**src/rtl/dac_iq_stream_sequencer.sv**
```systemverilog
// rtl/dac_iq_stream_sequencer.sv - IQ-reset sequencer and dual valid/ready stream front-end for dac_dual_iq.
// Optional feature macro: DAC_SEQ_HOLD_LAST_EN (hold last accepted sample on underrun instead of midscale 0).
module dac_iq_stream_sequencer #(
  parameter int INT_DAC_DATA_WIDTH = 10,
  parameter int INT_RST_CYCLES     = 4,
  parameter int INT_CNT_WIDTH      = 16
) (
  input  logic                          in_clk_data,
  input  logic                          in_rst_n,
  input  logic                          in_enable,
  input  logic                          in_resync,
  input  logic [INT_DAC_DATA_WIDTH-1:0] in_data_ch1,
  input  logic [INT_DAC_DATA_WIDTH-1:0] in_data_ch2,
  input  logic                          in_valid_ch1,
  input  logic                          in_valid_ch2,
  output logic                          out_ready_ch1,
  output logic                          out_ready_ch2,
  input  logic                          in_dac_ready,
  output logic [INT_DAC_DATA_WIDTH-1:0] out_dac_data_ch1,
  output logic [INT_DAC_DATA_WIDTH-1:0] out_dac_data_ch2,
  output logic                          out_valid_ch1,
  output logic                          out_valid_ch2,
  output logic                          out_dac_rst,
  output logic                          out_running,
  output logic [1:0]                    out_state,
  output logic [INT_CNT_WIDTH-1:0]      out_underrun_cnt
);

  typedef enum logic [1:0] {
    ST_IDLE  = 2'd0,
    ST_RESET = 2'd1,
    ST_ARM   = 2'd2,
    ST_RUN   = 2'd3
  } state_t;

  localparam logic [7:0]               RST_LAST = 8'(INT_RST_CYCLES - 1);
  localparam logic [INT_CNT_WIDTH-1:0] CNT_MAX  = {INT_CNT_WIDTH{1'b1}};
  localparam logic [INT_CNT_WIDTH-1:0] CNT_ONE  = INT_CNT_WIDTH'(1);

  state_t     state;
  state_t     state_nxt;
  logic [7:0] rst_cnt;
  logic [7:0] rst_cnt_nxt;
  logic       clr_cnt;
  logic       run_stay;
  logic       advance;
  logic       underrun;

  always_ff @(posedge in_clk_data or negedge in_rst_n) begin
    if (!in_rst_n) begin
      state   <= ST_IDLE;
      rst_cnt <= 8'd0;
    end else begin
      state   <= state_nxt;
      rst_cnt <= rst_cnt_nxt;
    end
  end

  // in_enable low wins over everything; resync only matters in ARM and RUN.
  always_comb begin
    state_nxt   = state;
    rst_cnt_nxt = rst_cnt;
    clr_cnt     = 1'b0;
    if (!in_enable) begin
      state_nxt = ST_IDLE;
    end else begin
      case (state)
        ST_IDLE: begin
          state_nxt   = ST_RESET;
          rst_cnt_nxt = 8'd0;
          clr_cnt     = 1'b1;
        end
        ST_RESET: begin
          if (rst_cnt == RST_LAST) state_nxt = ST_ARM;
          else rst_cnt_nxt = rst_cnt + 8'd1;
        end
        ST_ARM: begin
          if (in_resync) begin
            state_nxt   = ST_RESET;
            rst_cnt_nxt = 8'd0;
          end else if (in_valid_ch1 && in_valid_ch2 && in_dac_ready) begin
            state_nxt = ST_RUN;
          end
        end
        default: begin
          if (in_resync) begin
            state_nxt   = ST_RESET;
            rst_cnt_nxt = 8'd0;
          end
        end
      endcase
    end
  end

  // Ready drops in the same cycle as an exit so no sample is accepted and then dropped.
  assign run_stay      = (state == ST_RUN) && (state_nxt == ST_RUN);
  assign advance       = run_stay && in_dac_ready;
  assign underrun      = advance && !(in_valid_ch1 && in_valid_ch2);
  assign out_ready_ch1 = advance;
  assign out_ready_ch2 = advance;
  assign out_state     = state;

  always_ff @(posedge in_clk_data or negedge in_rst_n) begin
    if (!in_rst_n) begin
      out_dac_data_ch1 <= '0;
      out_dac_data_ch2 <= '0;
      out_valid_ch1    <= 1'b0;
      out_valid_ch2    <= 1'b0;
    end else if (!run_stay) begin
      out_dac_data_ch1 <= '0;
      out_dac_data_ch2 <= '0;
      out_valid_ch1    <= 1'b0;
      out_valid_ch2    <= 1'b0;
    end else if (in_dac_ready) begin
      out_valid_ch1 <= in_valid_ch1;
      out_valid_ch2 <= in_valid_ch2;
`ifdef DAC_SEQ_HOLD_LAST_EN
      // The data register already holds the last accepted sample; leave it on underrun.
      if (in_valid_ch1) out_dac_data_ch1 <= in_data_ch1;
      if (in_valid_ch2) out_dac_data_ch2 <= in_data_ch2;
`else
      out_dac_data_ch1 <= in_valid_ch1 ? in_data_ch1 : '0;
      out_dac_data_ch2 <= in_valid_ch2 ? in_data_ch2 : '0;
`endif
    end
  end

  always_ff @(posedge in_clk_data or negedge in_rst_n) begin
    if (!in_rst_n) begin
      out_underrun_cnt <= '0;
    end else if (clr_cnt) begin
      out_underrun_cnt <= '0;
    end else if (underrun && (out_underrun_cnt != CNT_MAX)) begin
      out_underrun_cnt <= out_underrun_cnt + CNT_ONE;
    end
  end

  // Status flags are driven from the next state so they change on the state edge.
  always_ff @(posedge in_clk_data or negedge in_rst_n) begin
    if (!in_rst_n) begin
      out_dac_rst <= 1'b1;
      out_running <= 1'b0;
    end else begin
      out_dac_rst <= (state_nxt == ST_IDLE) || (state_nxt == ST_RESET);
      out_running <= (state_nxt == ST_RUN);
    end
  end

endmodule

```
**config.mk**
```make
export PLATFORM = asap7
export DESIGN_NAME = dac_iq_stream_sequencer
export DESIGN_NICKNAME = d
export VERILOG_FILES = /design/src/rtl/dac_iq_stream_sequencer.sv
export SDC_FILE = /design/constraint.sdc
export NUM_CORES = 1
export LEC_CHECK = 0
export ABC_AREA = 1
export BUFFER_PORTS_ARGS = -buffer_cell BUFx3_ASAP7_75t_R
export CELL_PAD_IN_SITES_DETAIL_PLACEMENT = 2
export CELL_PAD_IN_SITES_GLOBAL_PLACEMENT = 2
export CORE_UTILIZATION = 36
export CORNER = BC
export CTS_CLUSTER_SIZE = 14
export DETAILED_ROUTE_END_ITERATION = 8
export HOLD_SLACK_MARGIN = 3.0
export PLACE_DENSITY_LB_ADDON = 0.1
export SLEW_MARGIN = 10
export SYNTH_ARGS = -nofsm -noshare
export SYNTH_HDL_FRONTEND = slang
export SYNTH_SLANG_ARGS = --single-unit
```
**constraint.sdc**
```tcl
# times in ps, capacitances in fF
create_clock -name in_clk_data -period 260 [get_ports in_clk_data]
set_input_delay 52 -clock in_clk_data [delete_from_list [all_inputs] [get_ports in_clk_data]]
set_output_delay 52 -clock in_clk_data [all_outputs]
set_load 2 [all_outputs]
```
=== After elaboration in Yosys (flattened, before gate mapping) ===
Index checks and enable logic that the tools add are counted.

* $add $sub $neg: 2
* $mul: 0
* Div/mod/pow operators: 0
* $lt $le $gt $ge: 0
* Equal/unequal tests: 9
* Shift-type cells: 0
* Muxes and demuxes: 23
* Bitwise operators: 0
* Reductions and logical operators: 13

{| class="wikitable"
|+ Operators with widths
! operator !! number
|-
| 10-bit 2-to-1 mux || 6
|-
| 16-bit 2-to-1 mux || 2
|-
| 16-bit by 1-bit adder with 16-bit output (second input constant) || 1
|-
| 8-bit 2-to-1 mux || 2
|-
| 16-bit inequality test (second input constant) || 1
|-
| 8-bit case mux with 2 select lines || 1
|-
| 2-bit 2-to-1 mux || 5
|-
| 8-bit by 1-bit adder with 8-bit output (second input constant) || 1
|-
| 8-bit by 2-bit == test with 1-bit output (second input constant) || 1
|-
| 2-bit == test (second input constant) || 3
|-
| 1-bit logical AND || 6
|-
| 1-bit 2-to-1 mux || 6
|-
| 2-bit case mux with 3 select lines || 1
|-
| 2-bit by 1-bit == test with 1-bit output (second input constant) || 2
|-
| 2-bit zero test || 2
|-
| 2-bit inequality test (second input constant) || 2
|-
| 3-bit AND reduction || 1
|-
| 3-bit nonzero test || 1
|-
| 2-bit nonzero test || 1
|-
| 1-bit zero test || 1
|-
| 1-bit logical OR || 1
|}

* Flip-flop bits (word level): 50
* Bits in latches: 0
* RAM bits: 0
* Bits in read-only memories: 0
* Input bits: 27
* Output and inout bits: 44
* Logic and storage cells: 56
* Memories kept: 0

=== Depth between registers and ports, before layout ===
Gate-level depths: netlist of run 1.

* Word-level depth: 13
* Mapped depth: 11
* Gate-level depth less buffers: 10

=== Least setup slack after synthesis of run 1 ===
OpenSTA, ideal clock, no wires.

* Path kind: register -> output
* Start point: register state[0] (netlist: out_state[0])
* End point: output out_ready_ch2
* Arrival time: 183.0 ps
* Required time: 208.0 ps
* Setup slack: 25.0 ps
* Stages on the path, launching flop included: 8
* Path buffers: 1
* Cell sequence: DFFASRHQNx1 INVx6 NAND2x2 INVx3 NAND3x2 NAND3x1 NOR3x2 BUFx2

* Word-level cells in the longest chain between the ends: 7
* Elaborated cells between the ends (all ways): 13
* Those cells by class: eq/ne (4); mux (6); reduce/logical (3)

{| class="wikitable"
|+ RTL lines
! item !! line !! source
|-
| from (decl) || 40 || <nowiki>state_t state;</nowiki>
|-
| from (signal assigned) || 54 || <nowiki>state <= state_nxt;</nowiki>
|-
| 2-bit 2-to-1 mux || 81 || <nowiki>end else if (in_valid_ch1 && in_valid_ch2 && in_dac_ready) begin</nowiki>
|-
| 2-bit 2-to-1 mux || 78 || <nowiki>if (in_resync) begin</nowiki>
|-
| 2-bit case mux with 3 select lines || 67 || <nowiki>case (state)</nowiki>
|-
| 2-bit 2-to-1 mux || 64 || <nowiki>if (!in_enable) begin</nowiki>
|-
| 2-bit == test || 96 || <nowiki>assign run_stay = (state == ST_RUN) && (state_nxt == ST_RUN);</nowiki>
|-
| 1-bit logical AND * || 96 ||
|-
| 1-bit logical AND * || 97 || <nowiki>assign advance = run_stay && in_dac_ready;</nowiki>
|-
| to (decl) || 17 || <nowiki>output logic out_ready_ch2,</nowiki>
|}

Mark *: on every way between the ends. The rest lies on a longest branch, timed or not.

=== Worst setup path after layout of run 1 ===
Ends and elaborated chain as after synthesis.

==> results of run 1 <==
[sequential cells by signal (all words and copies together) (netlist names)]
name / flops
out_dac_data_ch1: 10
out_valid_ch2: 1
out_valid_ch1: 1
out_dac_rst: 1
out_underrun_cnt: 16
out_running: 1
out_state: 2
rst_cnt: 8
out_dac_data_ch2: 10
[power by group through the flow]
| stage | combinational [mW] | sequential [mW] | clock [mW] |
|---|---|---|---|
| 3_5_place_dp | 0.150 | 0.202 | 0 |
| 5_1_grt | 0.183 | 0.196 | 0.175 |
| 2_1_floorplan | 0.110 | 0.202 | 0 |
| 4_1_cts | 0.161 | 0.194 | 0.167 |
| 3_3_place_gp | 0.148 | 0.202 | 0 |
| 6_report | 0.174 | 0.195 | 0.164 |
[metrics by stage]
stage          cell area, sq um  setup slack, ps  std cells
2_1_floorplan              44.9             25.0        356
3_3_place_gp               53.2             20.0        506
3_5_place_dp               53.2             13.3        506
4_1_cts                    54.8             2.72        519
5_1_grt                    55.8           -0.914        526
6_report                   55.8             8.11        526
[layout by cell type (no fill, tap or decap), drive strengths merged]
cell / count
AOI21: 9
DFFASRHQN: 50
NAND2: 42
AND3: 9
CKINVDC: 1
NOR2: 22
OAI22: 21
BUF: 96
OR3: 1
AND2: 12
OA21: 4
TIEHI: 50
NAND3: 6
AND4: 1
AO21: 8
OAI21: 20
INV: 83
AOI211: 1
NOR3: 3
XOR2: 7
[Yosys cell counts, drive strengths merged, types with 7 or more instances]
cell and n:
AND2 12, AND3 9, AO21 8, AOI21 9, BUF 9, DFFASRHQN 50
INV 81, NAND2 42, NOR2 22, OAI21 20, OAI22 21, XOR2 7
[layer usage]
layer / GRT usage, % / vias to the layer above
M7: 0 / -
M6: 0 / 0
M5: 1.91 / 0
M4: 2.24 / 43
M3: 13.5 / 117
M2: 16.4 / 1703
M1: - / 1157
[critical path, cell delays in order (launching register included)]
cell	delay, ps
DFFASRHQNx1_ASAP7_75t_R	58
INVx6_ASAP7_75t_R	12
NAND2x2_ASAP7_75t_R	9
INVx3_ASAP7_75t_R	11
NAND3x2_ASAP7_75t_R	11
NAND3x2_ASAP7_75t_R	18
NOR3x2_ASAP7_75t_R	16
BUFx6f_ASAP7_75t_R	17
[final timing paths]
path,start,to,slack [ps],cells past startpoint
min in group asynchronous,in_rst_n,out_dac_data_ch2[6]$_DFFE_PN0P_,20,1
max,out_state[0]$_DFF_PN0_,out_ready_ch2,8,7
max reg2reg,out_underrun_cnt[0]$_DFFE_PN0P_,out_underrun_cnt[12]$_DFFE_PN0P_,12,10
min reg2reg,out_valid_ch1$_DFFE_PN0P_,out_valid_ch1$_DFFE_PN0P_,38,1
min,in_data_ch2[2],out_dac_data_ch2[2]$_DFFE_PN0P_,13,3
max in group asynchronous,in_rst_n,out_dac_rst$_DFF_PN1_,181,1
[cell families (layout without fill, tap and decap cells)]
group           count (synthesis)  after routing  synth area share, %
other cells                     1             50                0.102
buf+inv                        90            180                 10.9
compound gates                 63             63                 18.1
flops                          50             50                 44.3
simple gates                   96             96                 24.0
xor+xnor                        7              7                 2.62
[final cells by class]
type / instances / area [sq um] / share of cell area (%)
clock buffers: 5 / 0.510 / 0.915
clock inverters: 3 / 0.496 / 0.889
inverters: 81 / 3.66 / 6.56
multi-input cells: 166 / 19.4 / 34.8
flip-flops and latches: 50 / 19.0 / 34.0
well taps: 80 / 2.33 / 4.18
tie cells: 50 / 2.19 / 3.92
repair buffers: 91 / 8.19 / 14.7
[what timing repair did]
action                     in CTS  in global routing
setup endpoints to repair       2                  2
pin swaps                       2                  5
resized for setup               1                  7
setup buffers                   5                  7
==> impl_summary.txt, run 1 <==
----------------------------------------------------
[Status]
  Run status ... finished clean

[Clocking]
  Clock-pin slew on the worst setup and hold paths ... 23 ps
  CTS Root Cell ... BUFx4_ASAP7_75t_R
  CTS buffer count ... 5
  Max clock buf depth ... 2
  CTS H-Tree Depth ... 2
  # hold bufs at CTS ... 0
  Clock tree from TritonCTS ... done
  # clock sinks ... 50
  Skew-Pair Late Insertion Delay ... 46 ps

[STA]
  Share of the cycle needed by the critical path after routing ... 96.9%
  Final clock skew ... 3.61 ps
  Crit path time final ... 252 ps
  Highest Clock Rate ... 3970 MHz
  Number of slew-limit violations in the final report ... 0
  Measured slew at the worst slew-check pin ... 130 ps
  Summed negative setup slack over all endpoints ... 0 ps
  Max transition margin ... 59.2%
  Total count of hold-check failures in the final report ... 0
  Final-layout worst hold slack ... 12.6 ps
  Setup violators final ... 0
  Unrepaired setup endpoints after global routing ... true

[Synth]
  Yosys reg bits ... 50
  Proportion of netlist area held by the largest area contributor ... 44.3%
  Cell types with the largest area share after synthesis ... DFFASRHQNx1_ASAP7_75t_R 44%, INVx1_ASAP7_75t_R 8.1%, OAI22x1_ASAP7_75t_R 7.2%, NAND2x1_ASAP7_75t_R 5.9%, OAI21x1_ASAP7_75t_R 5.5%
  Netlist cell types ... 29
  Async set-or-reset flop fraction in the synthesized netlist ... 100%
  Number of standard cells after synthesis ... 307
  Post-synthesis instance area ... 42.8 sq um
  Post-Syn Area per Cell ... 0.139 sq um
  Most used flip-flop cell after synthesis ... DFFASRHQNx1_ASAP7_75t_R
  Number of warnings printed during yosys synthesis ... 1
  Largest area contributor in the synthesized netlist ... DFFASRHQNx1_ASAP7_75t_R
  Sequential fraction of the synthesis area ... 44.3%

[Finish]
  Fraction of final layout cells sized beyond drive strength 1 ... 32.7%
  Number of nets in the finished design ... 472
  Finished Core Util ... 47.6%
  Layout fillers ... 800
  Area Growth Syn to Fin ... 30.3%
  Number of antenna cells inserted ... 0

[Power]
  Part of the total power dissipated in the clock network ... 30.8%
  Proportion of power drawn by combinational gates ... 32.6%
  Net switching power figure ... 223 uW
  Power consumption ... 532 uW
  Reported leakage power ... 28.3 nW
  Maximum VDD drop ... 3.47 mV
  Design internal power ... 310 uW
  Flop pwr share ... 36.6%
  Net switching share of the total power ... 41.8%
  P per Cell Area ... 9540 nW/um^2

[Flow run]
  Max Cap Violations ... 0

[Drt]
  Sum of M4 wire segment lengths after detailed routing ... 61 um
  DRC violation count after routing ... 0
  Routed via count divided by cell count ... 5.74
  Routed wire length per instance ... 1.75 um
  Violation count after the first detailed-route iteration ... 31
  Total Routed Length ... 920 um
  Number of routed nets with antenna violations ... 0
  Highest routing layer actually used ... M5
  Total via count in the routed design ... 3,020
  Number of iterations in the first detailed-routing pass ... 2
  Wl on M2 ... 401 um
  DR WL M3 ... 431 um

[Critical path]
  Crit path capture type ... primary output
  Data arrival time of the worst path ... 200 ps
  Critical Path Start Type ... flip-flop
  Largest fanout on the critical path ... 4
  Setup CP Type ... reg2out
  Worst endpoint required time ... 208 ps

[Min path]
  Worst hold-check path type ... in2reg

[Placement]
  Routability-driven placement congestion ratio ... 0.519
  Quantity of I/O buffers inserted on ports ... 70
  Half-perimeter wire length after detailed placement ... 712 um

[GRT]
  Largest net degree at the start of global routing ... 51
  Remaining global-route overflow ... 0
  Wire length of the first global-routing pass ... 1490 um
  Total routing resource utilization after global routing ... 6.93%
  Via count of the first global-routing pass ... 3,071

[Floorplan]
  Die Span Y ... 12.9 um
  Initial Utilization ... 36.5%
  Number of placement rows ... 40
  Core Area ... 117 sq um
  Die width ... 12.9 um
  Floorplan die area ... 166 sq um
  Io pins ... 71

----------------------------------------------------
(Power assumes the default switching activity.)
==> run 2: changes to the inputs <==
Settings changed: CELL_PAD_IN_SITES_DETAIL_PLACEMENT 2 to 0, CELL_PAD_IN_SITES_GLOBAL_PLACEMENT 2 to 1, CORE_UTILIZATION 36 to 40, CTS_BUF_LIST from default to BUFx16f_ASAP7_75t_R.
==> impl_summary.txt, run 2 (synthesized netlist as in run 1, its figures left out) <==
----------------------------------------------------
[Status]
  Run status ... finished clean

[STA]
  Final-layout worst hold slack ... 28.1 ps (+15.4 ps)
  Share of the cycle needed by the critical path after routing ... 96.8% (-0.097 points)
  Highest Clock Rate ... 3970 MHz (+0.10%)
  Unrepaired setup endpoints after global routing ... false
  Total count of hold-check failures in the final report ... 0 (unchanged)
  Measured slew at the worst slew-check pin ... 124 ps (-6.84 ps)
  Summed negative setup slack over all endpoints ... 0 ps (unchanged)
  Setup violators final ... 0 (unchanged)
  Crit path time final ... 252 ps (-0.252 ps)
  Number of slew-limit violations in the final report ... 0 (unchanged)
  Final clock skew ... 3.10 ps (-0.505 ps)
  Setup slack of the critical path after layout ... 8.36 ps (+0.252 ps)
  Max transition margin ... 61.4% (+2.1 points)

[Drt]
  Wl on M2 ... 331 um (-17%)
  Number of routed nets with antenna violations ... 0 (unchanged)
  DR WL M3 ... 353 um (-18%)
  Sum of M4 wire segment lengths after detailed routing ... 64 um (+4.9%)
  Violation count after the first detailed-route iteration ... 38 (+23%)
  Routed wire length per instance ... 1.52 um (-13%)
  Total via count in the routed design ... 2,854 (-5.5%)
  DRC violation count after routing ... 0 (unchanged)
  Total Routed Length ... 782 um (-15%)
  Number of iterations in the first detailed-routing pass ... 3 (+1)
  Routed via count divided by cell count ... 5.55 (-3.3%)

[Finish]
  Biggest regs ... out_underrun_cnt x16, out_dac_data_ch1 x10, out_dac_data_ch2 x10
  Area Growth Syn to Fin ... 29.2%
  Number of flip-flops in the largest register ... 16 (unchanged)
  Commonest non-fill, non-tap cells in the layout ... 82 x BUFx3_ASAP7_75t_R, 79 x INVx1_ASAP7_75t_R, 50 x DFFASRHQNx1_ASAP7_75t_R, 50 x TIEHIx1_ASAP7_75t_R, 29 x NAND2x1_ASAP7_75t_R
  Most common cell after layout, fill and taps aside ... BUFx3_ASAP7_75t_R
  Number of nets in the finished design ... 464 (-1.7%)
  Fraction of final layout cells sized beyond drive strength 1 ... 30.6% (-2.1 points)
  Layout fillers ... 604 (-25%)
  Most flops, register ... out_underrun_cnt
  Number of antenna cells inserted ... 0 (unchanged)

[Critical path]
  Setup CP Type ... reg2out
  Critical Path Start Type ... flip-flop
  Cell depth of the worst flop-to-flop path ... 9 (-1)
  Largest fanout on the critical path ... 5 (+1)
  Worst endpoint required time ... 208 ps (about the same)
  Crit path capture type ... primary output
  Data arrival time of the worst path ... 200 ps (about the same)

[GRT]
  Via count of the first global-routing pass ... 2,772 (-9.7%)
  Largest net degree at the start of global routing ... 51 (unchanged)
  Remaining global-route overflow ... 0 (unchanged)
  Total routing resource utilization after global routing ... 6.59% (-0.33 points)
  Wire length of the first global-routing pass ... 1300 um (-13%)

[Power]
  Reported leakage power ... 28.3 nW (-0.13%)
  Maximum VDD drop ... 4.31 mV (+24%)
  P per Cell Area ... 11,700 nW/um^2 (+23%)
  Power consumption ... 649 uW (+22%)

[Clocking]
  Max clock buf depth ... 2 (unchanged)
  # clock sinks ... 50 (unchanged)
  Clock tree from TritonCTS ... done
  CTS buffer count ... 5 (unchanged)
  # hold bufs at CTS ... 0 (unchanged)
  Clock-pin slew on the worst setup and hold paths ... 11 ps (-12 ps)
  CTS H-Tree Depth ... 2 (unchanged)
  Skew-Pair Late Insertion Delay ... 33 ps (-12 ps)
  CTS Root Cell ... BUFx16f_ASAP7_75t_R

[Placement]
  Quantity of I/O buffers inserted on ports ... 70 (unchanged)
  Worst setup slack after placement ... 24.8 ps (+11.5 ps)
  Half-perimeter wire length after detailed placement ... 608 um (-15%)
  Routability-driven placement congestion ratio ... 0.501 (-3.5%)

[Floorplan]
  Initial Utilization ... 40.4% (+3.9 points)
  Die Span Y ... 12.3 um (-4.3%)
  Number of placement rows ... 38 (-5.0%)
  Core Area ... 106 sq um (-9.7%)
  Floorplan die area ... 152 sq um (-8.5%)
  Io pins ... 71 (unchanged)
  Die width ... 12.3 um (-4.3%)

[Min path]
  Hold path depth ... 3 (unchanged)
  Worst hold-check path type ... in2reg

[Flow run]
  Max Cap Violations ... 0 (unchanged)

----------------------------------------------------
## run 2: critical path: stages (launching register included)
cell,delay [ps]
DFFASRHQNx1_ASAP7_75t_R,55
INVx6_ASAP7_75t_R,11
NAND2x2_ASAP7_75t_R,17
INVx3_ASAP7_75t_R,14
NAND3x2_ASAP7_75t_R,18
NAND3x1_ASAP7_75t_R,16
NOR3x2_ASAP7_75t_R,16
BUFx3_ASAP7_75t_R,17
## run 2: final timing paths
path | from | end | slack [ps]
max | out_state[0]$_DFF_PN0_ | out_ready_ch2 | 8
min | in_data_ch1[6] | out_dac_data_ch1[6]$_DFFE_PN0P_ | 28
max reg2reg | out_state[0]$_DFF_PN0_ | out_dac_data_ch1[2]$_DFFE_PN0P_ | 19
min reg2reg | out_valid_ch2$_DFFE_PN0P_ | out_valid_ch2$_DFFE_PN0P_ | 39
max in group asynchronous | in_rst_n | out_dac_rst$_DFF_PN1_ | 173
min in group asynchronous | in_rst_n | out_underrun_cnt[12]$_DFFE_PN0P_ | 34
## run 2: report_power, final
group / total (mW) / internal (mW) / switching [mW]
registers: 0.197 / 0.187 / 0.0101
logic: 0.150 / 0.0539 / 0.0957
clock network: 0.302 / 0.182 / 0.120
total: 0.649 / 0.423 / 0.226
## run 2: metrics by stage
| stage | area [sq um] | util (%) | instances |
|---|---|---|---|
| final | 55.3 | 52.2 | 514 |
| after global routing | 55.3 | 52.2 | 514 |
| after CTS | 55.0 | 52.0 | 511 |
| after detailed placement | 53.1 | 50.2 | 502 |
| after global placement | 53.1 | 50.2 | 502 |
| after floorplan | 44.9 | - | 356 |
## run 2: layout make-up
type / count / area, sq um / area share [%]
tap: 76 / 2.22 / 4.01
sequential: 50 / 19.0 / 34.3
tie: 50 / 2.19 / 3.96
clock buffer: 5 / 1.60 / 2.90
multi-input combinational: 166 / 19.1 / 34.6
clock inverter: 3 / 0.248 / 0.448
inverter: 81 / 3.65 / 6.59
timing repair buffer: 83 / 7.32 / 13.2
## run 2: what timing repair did
action / 4_1_cts / 5_1_grt
setup buffers: 1 / 3
endpoints found under the setup margin: 2 / 2
pin swaps: 0 / 1
resized for setup: 0 / 0
hold endpoints to repair: 0 / 0
## run 2: metal layers
| metal | up-vias | track usage (%) | part of all wire, % |
|---|---|---|---|
| M1 | 1143 | - | - |
| M2 | 1545 | 15.7 | 42 |
| M3 | 128 | 12.2 | 45 |
| M4 | 38 | 2.17 | 8.2 |
| M5 | 0 | 2.46 | 4.2 |
| M6 | 0 | 0 | 0 |
| M7 | - | 0 | 0 |
==> run 3: changes to the inputs <==
==> constraint.sdc (replaced) <==
# times in ps, capacitances in fF
create_clock -name in_clk_data -period 260 [get_ports in_clk_data]
set_input_delay 39 -clock in_clk_data [delete_from_list [all_inputs] [get_ports in_clk_data]]
set_output_delay 39 -clock in_clk_data [all_outputs]
set_load 2 [all_outputs]
==> impl_summary.txt, run 3 (synthesized netlist as in run 1, its figures left out) <==
----------------------------------------------------
[Status]
  Run status ... finished clean

[Power]
  Proportion of power drawn by combinational gates ... 22.3% (-0.8 points)
  Reported leakage power ... 28.0 nW (-0.89%)
  Net switching share of the total power ... 35.3% (+0.45 points)
  Net switching power figure ... 231 uW (+2.2%)
  Design internal power ... 424 uW (+0.24%)
  Part of the total power dissipated in the clock network ... 47.5% (+0.9 points)
  Flop pwr share ... 30.2% (-0.2 points)
  Maximum VDD drop ... 5.10 mV (+18%)
  P per Cell Area ... 11,800 nW/um^2 (+0.94%)

[Flow run]
  Max Cap Violations ... 0 (unchanged)

[Finish]
  Most flops, register ... out_underrun_cnt
  Fraction of final layout cells sized beyond drive strength 1 ... 30.1% (-0.48 points)
  Number of flip-flops in the largest register ... 16 (unchanged)
  Layout fillers ... 599 (-0.83%)
  Number of antenna cells inserted ... 0 (unchanged)
  Area taken by flip-flops and latches ... 19.0 sq um (unchanged)
  Cell area after layout ... 55.3 sq um (unchanged)
  Biggest regs ... out_underrun_cnt x16, out_dac_data_ch1 x10, out_dac_data_ch2 x10
  Number of nets in the finished design ... 461 (-0.65%)
  Commonest non-fill, non-tap cells in the layout ... 79 x INVx1_ASAP7_75t_R, 79 x BUFx3_ASAP7_75t_R, 50 x DFFASRHQNx1_ASAP7_75t_R, 50 x TIEHIx1_ASAP7_75t_R, 29 x NAND2x1_ASAP7_75t_R
  Number of non-filler instances in the completed layout ... 511 (-0.58%)
  Area Growth Syn to Fin ... 29.2% (unchanged)
  Total area of multi-input combinational cells ... 19.1 sq um (unchanged)

[Critical path]
  Number of cells on the critical path ... 6 (-1)
  Register-to-register path setup slack ... 22 ps (+3 ps)
  Standard cell with the maximum stage delay on the critical path ... DFFASRHQNx1_ASAP7_75t_R
  Cell depth of the worst flop-to-flop path ... 11 (+2)
  Largest fanout on the critical path ... 7 (+2)
  Top delay family on crit path ... simple AND/OR/NAND/NOR gates
  Worst endpoint required time ... 221 ps (+13 ps)
  CP Capture Point ... out_ready_ch2
  Worst flop-to-flop path startpoint ... out_underrun_cnt[1]$_DFFE_PN0P_
  Number of buffer and inverter instances along the worst setup path ... 2 (-1)
  Setup CP Type ... reg2out
  Worst R2R End ... out_underrun_cnt[0]$_DFFE_PN0P_
  Data arrival time of the worst path ... 211 ps (+12 ps)
  Max stage delay on crit path ... 60 ps (+5 ps)
  Cell-by-cell listing of the critical path ... NAND2x2 -> INVx3 -> NAND3x2 -> NAND3x1 -> NOR3x2 -> BUFx3
  Crit path capture type ... primary output
  Critical Path Start Type ... flip-flop
  Launching element of the worst setup path ... out_state[1]$_DFF_PN0_

[STA]
  Final clock skew ... 3.21 ps (+0.113 ps)
  Number of slew-limit violations in the final report ... 0 (unchanged)
  Crit path time final ... 250 ps (-1.30 ps)
  Share of the cycle needed by the critical path after routing ... 96.3% (-0.50 points)
  Summed negative setup slack over all endpoints ... 0 ps (unchanged)
  Measured slew at the worst slew-check pin ... 143 ps (+19.0 ps)
  Unrepaired setup endpoints after global routing ... false
  Max transition margin ... 55.4% (-5.9 points)
  Setup violators final ... 0 (unchanged)
  Setup slack of the critical path after layout ... 9.66 ps (+1.30 ps)
  Total count of hold-check failures in the final report ... 0 (unchanged)
  Highest Clock Rate ... 3990 MHz (+0.52%)
  Final-layout worst hold slack ... 13.3 ps (-14.7 ps)

[GRT]
  Grt peak-use layer ... M2
  Wire length of the first global-routing pass ... 1280 um (-1.8%)
  Largest net degree at the start of global routing ... 51 (unchanged)
  Via count of the first global-routing pass ... 2,703 (-2.5%)
  M3 usage in global routing ... 11.7% (-0.55 points)
  Remaining global-route overflow ... 0 (unchanged)
  Total routing resource utilization after global routing ... 6.46% (-0.13 points)
  GR Layer Usage M4 ... 2.35% (+0.19 points)
  M2 Resource Use GR ... 15.6% (-0.076 points)

[Clocking]
  CTS buffer count ... 5 (unchanged)
  CTS H-Tree Depth ... 2 (unchanged)
  Clock-pin slew on the worst setup and hold paths ... 13 ps (about the same)
  Clock tree from TritonCTS ... done
  Buffer count from post-CTS setup fixing ... 0 (-1)
  # hold bufs at CTS ... 0 (unchanged)
  # clock sinks ... 50 (unchanged)
  CTS Root Cell ... BUFx16f_ASAP7_75t_R
  Max clock buf depth ... 2 (unchanged)
  Skew-Pair Late Insertion Delay ... 34 ps (about the same)
  Cells resized by post-CTS repair ... 0 (unchanged)

[Placement]
  Worst setup slack after placement ... 22.4 ps (-2.38 ps)
  Half-perimeter wire length after detailed placement ... 604 um (-0.54%)
  Area after DPL ... 53.2 sq um (+0.16%)
  Quantity of I/O buffers inserted on ports ... 70 (unchanged)
  Inst Count DP ... 503 (+0.20%)
  Routability-driven placement congestion ratio ... 0.498 (-0.54%)

[Floorplan]
  Core Area ... 106 sq um (unchanged)
  Die Span Y ... 12.3 um (unchanged)
  Die width ... 12.3 um (unchanged)
  Number of placement rows ... 38 (unchanged)
  Floorplan die area ... 152 sq um (unchanged)
  Initial Utilization ... 40.4% (unchanged)
  Io pins ... 71 (unchanged)

[Drt]
  Number of iterations in the first detailed-routing pass ... 3 (unchanged)
  DRC violation count after routing ... 0 (unchanged)
  Total via count in the routed design ... 2,841 (-0.46%)
  Total Routed Length ... 776 um (-0.77%)
  Routed via count divided by cell count ... 5.56 (+0.13%)
  Routed wire length per instance ... 1.52 um (-0.18%)
  Number of routed nets with antenna violations ... 0 (unchanged)
  Violation count after the first detailed-route iteration ... 57 (+50%)

[Min path]
  Worst hold-check path type ... in2reg

----------------------------------------------------
==> run 3: cell types whose count changed in the layout (fill, tap and decap cells not counted) <==
cell                      before  now
BUFx3_ASAP7_75t_R             82   79
INVx5_ASAP7_75t_R              1    0
CKINVDCx6p67_ASAP7_75t_R       0    1
INVx3_ASAP7_75t_R              1    2
INVx2_ASAP7_75t_R              1    0
==> run 3: routing by layer <==
layer / up-vias / routed length [um]
M6: 0 / 0
M4: 38 / 63
M5: 0 / 33
M1: 1137 / -
M2: 1548 / 331
M7: - / 0
M3: 118 / 347
==> run 3: worst min-delay path by stage <==
stage	to	cells after the start	from	slack [ps]
2_1_floorplan	out_dac_rst$_DFF_PN1_	0	in_rst_n	13
3_3_place_gp	out_underrun_cnt[8]$_DFFE_PN0P_	1	out_underrun_cnt[8]$_DFFE_PN0P_	38
3_5_place_dp	out_underrun_cnt[8]$_DFFE_PN0P_	1	out_underrun_cnt[8]$_DFFE_PN0P_	38
4_1_cts	out_dac_data_ch1[0]$_DFFE_PN0P_	3	in_data_ch1[0]	14
5_1_grt	out_dac_data_ch1[1]$_DFFE_PN0P_	3	in_data_ch1[1]	14
6_report	out_dac_data_ch1[9]$_DFFE_PN0P_	3	in_data_ch1[9]	13
==> run 3: cell type report <==
type	count	area share, %
tap	76	4.01
multi-input combinational	166	34.6
inverter	81	6.59
clock buffer	5	2.90
sequential	50	34.3
clock inverter	3	0.923
tie	50	3.96
timing repair buffer	80	12.8
==> run 3: power groups by stage <==
stage	sequential (mW)	clock (mW)	combinational (mW)
final	0.198	0.311	0.146
after detailed placement	0.201	0	0.148
after global placement	0.201	0	0.147
after global routing	0.198	0.322	0.155
after floorplan	0.202	0	0.110
after CTS	0.198	0.315	0.148
==> run 3: tightest hold or removal path, stage by stage <==
cell and delay [ps]:
BUFx3_ASAP7_75t_R 10, INVx1_ASAP7_75t_R 5, OAI22x1_ASAP7_75t_R 6
==> run 3: through the flow <==
stage | power [mW] | util, %
4_1_cts | 0.661 | 52.2
3_5_place_dp | 0.349 | 50.2
2_1_floorplan | 0.313 | -
3_3_place_gp | 0.349 | 50.2
5_1_grt | 0.675 | 52.2
6_report | 0.655 | 52.2
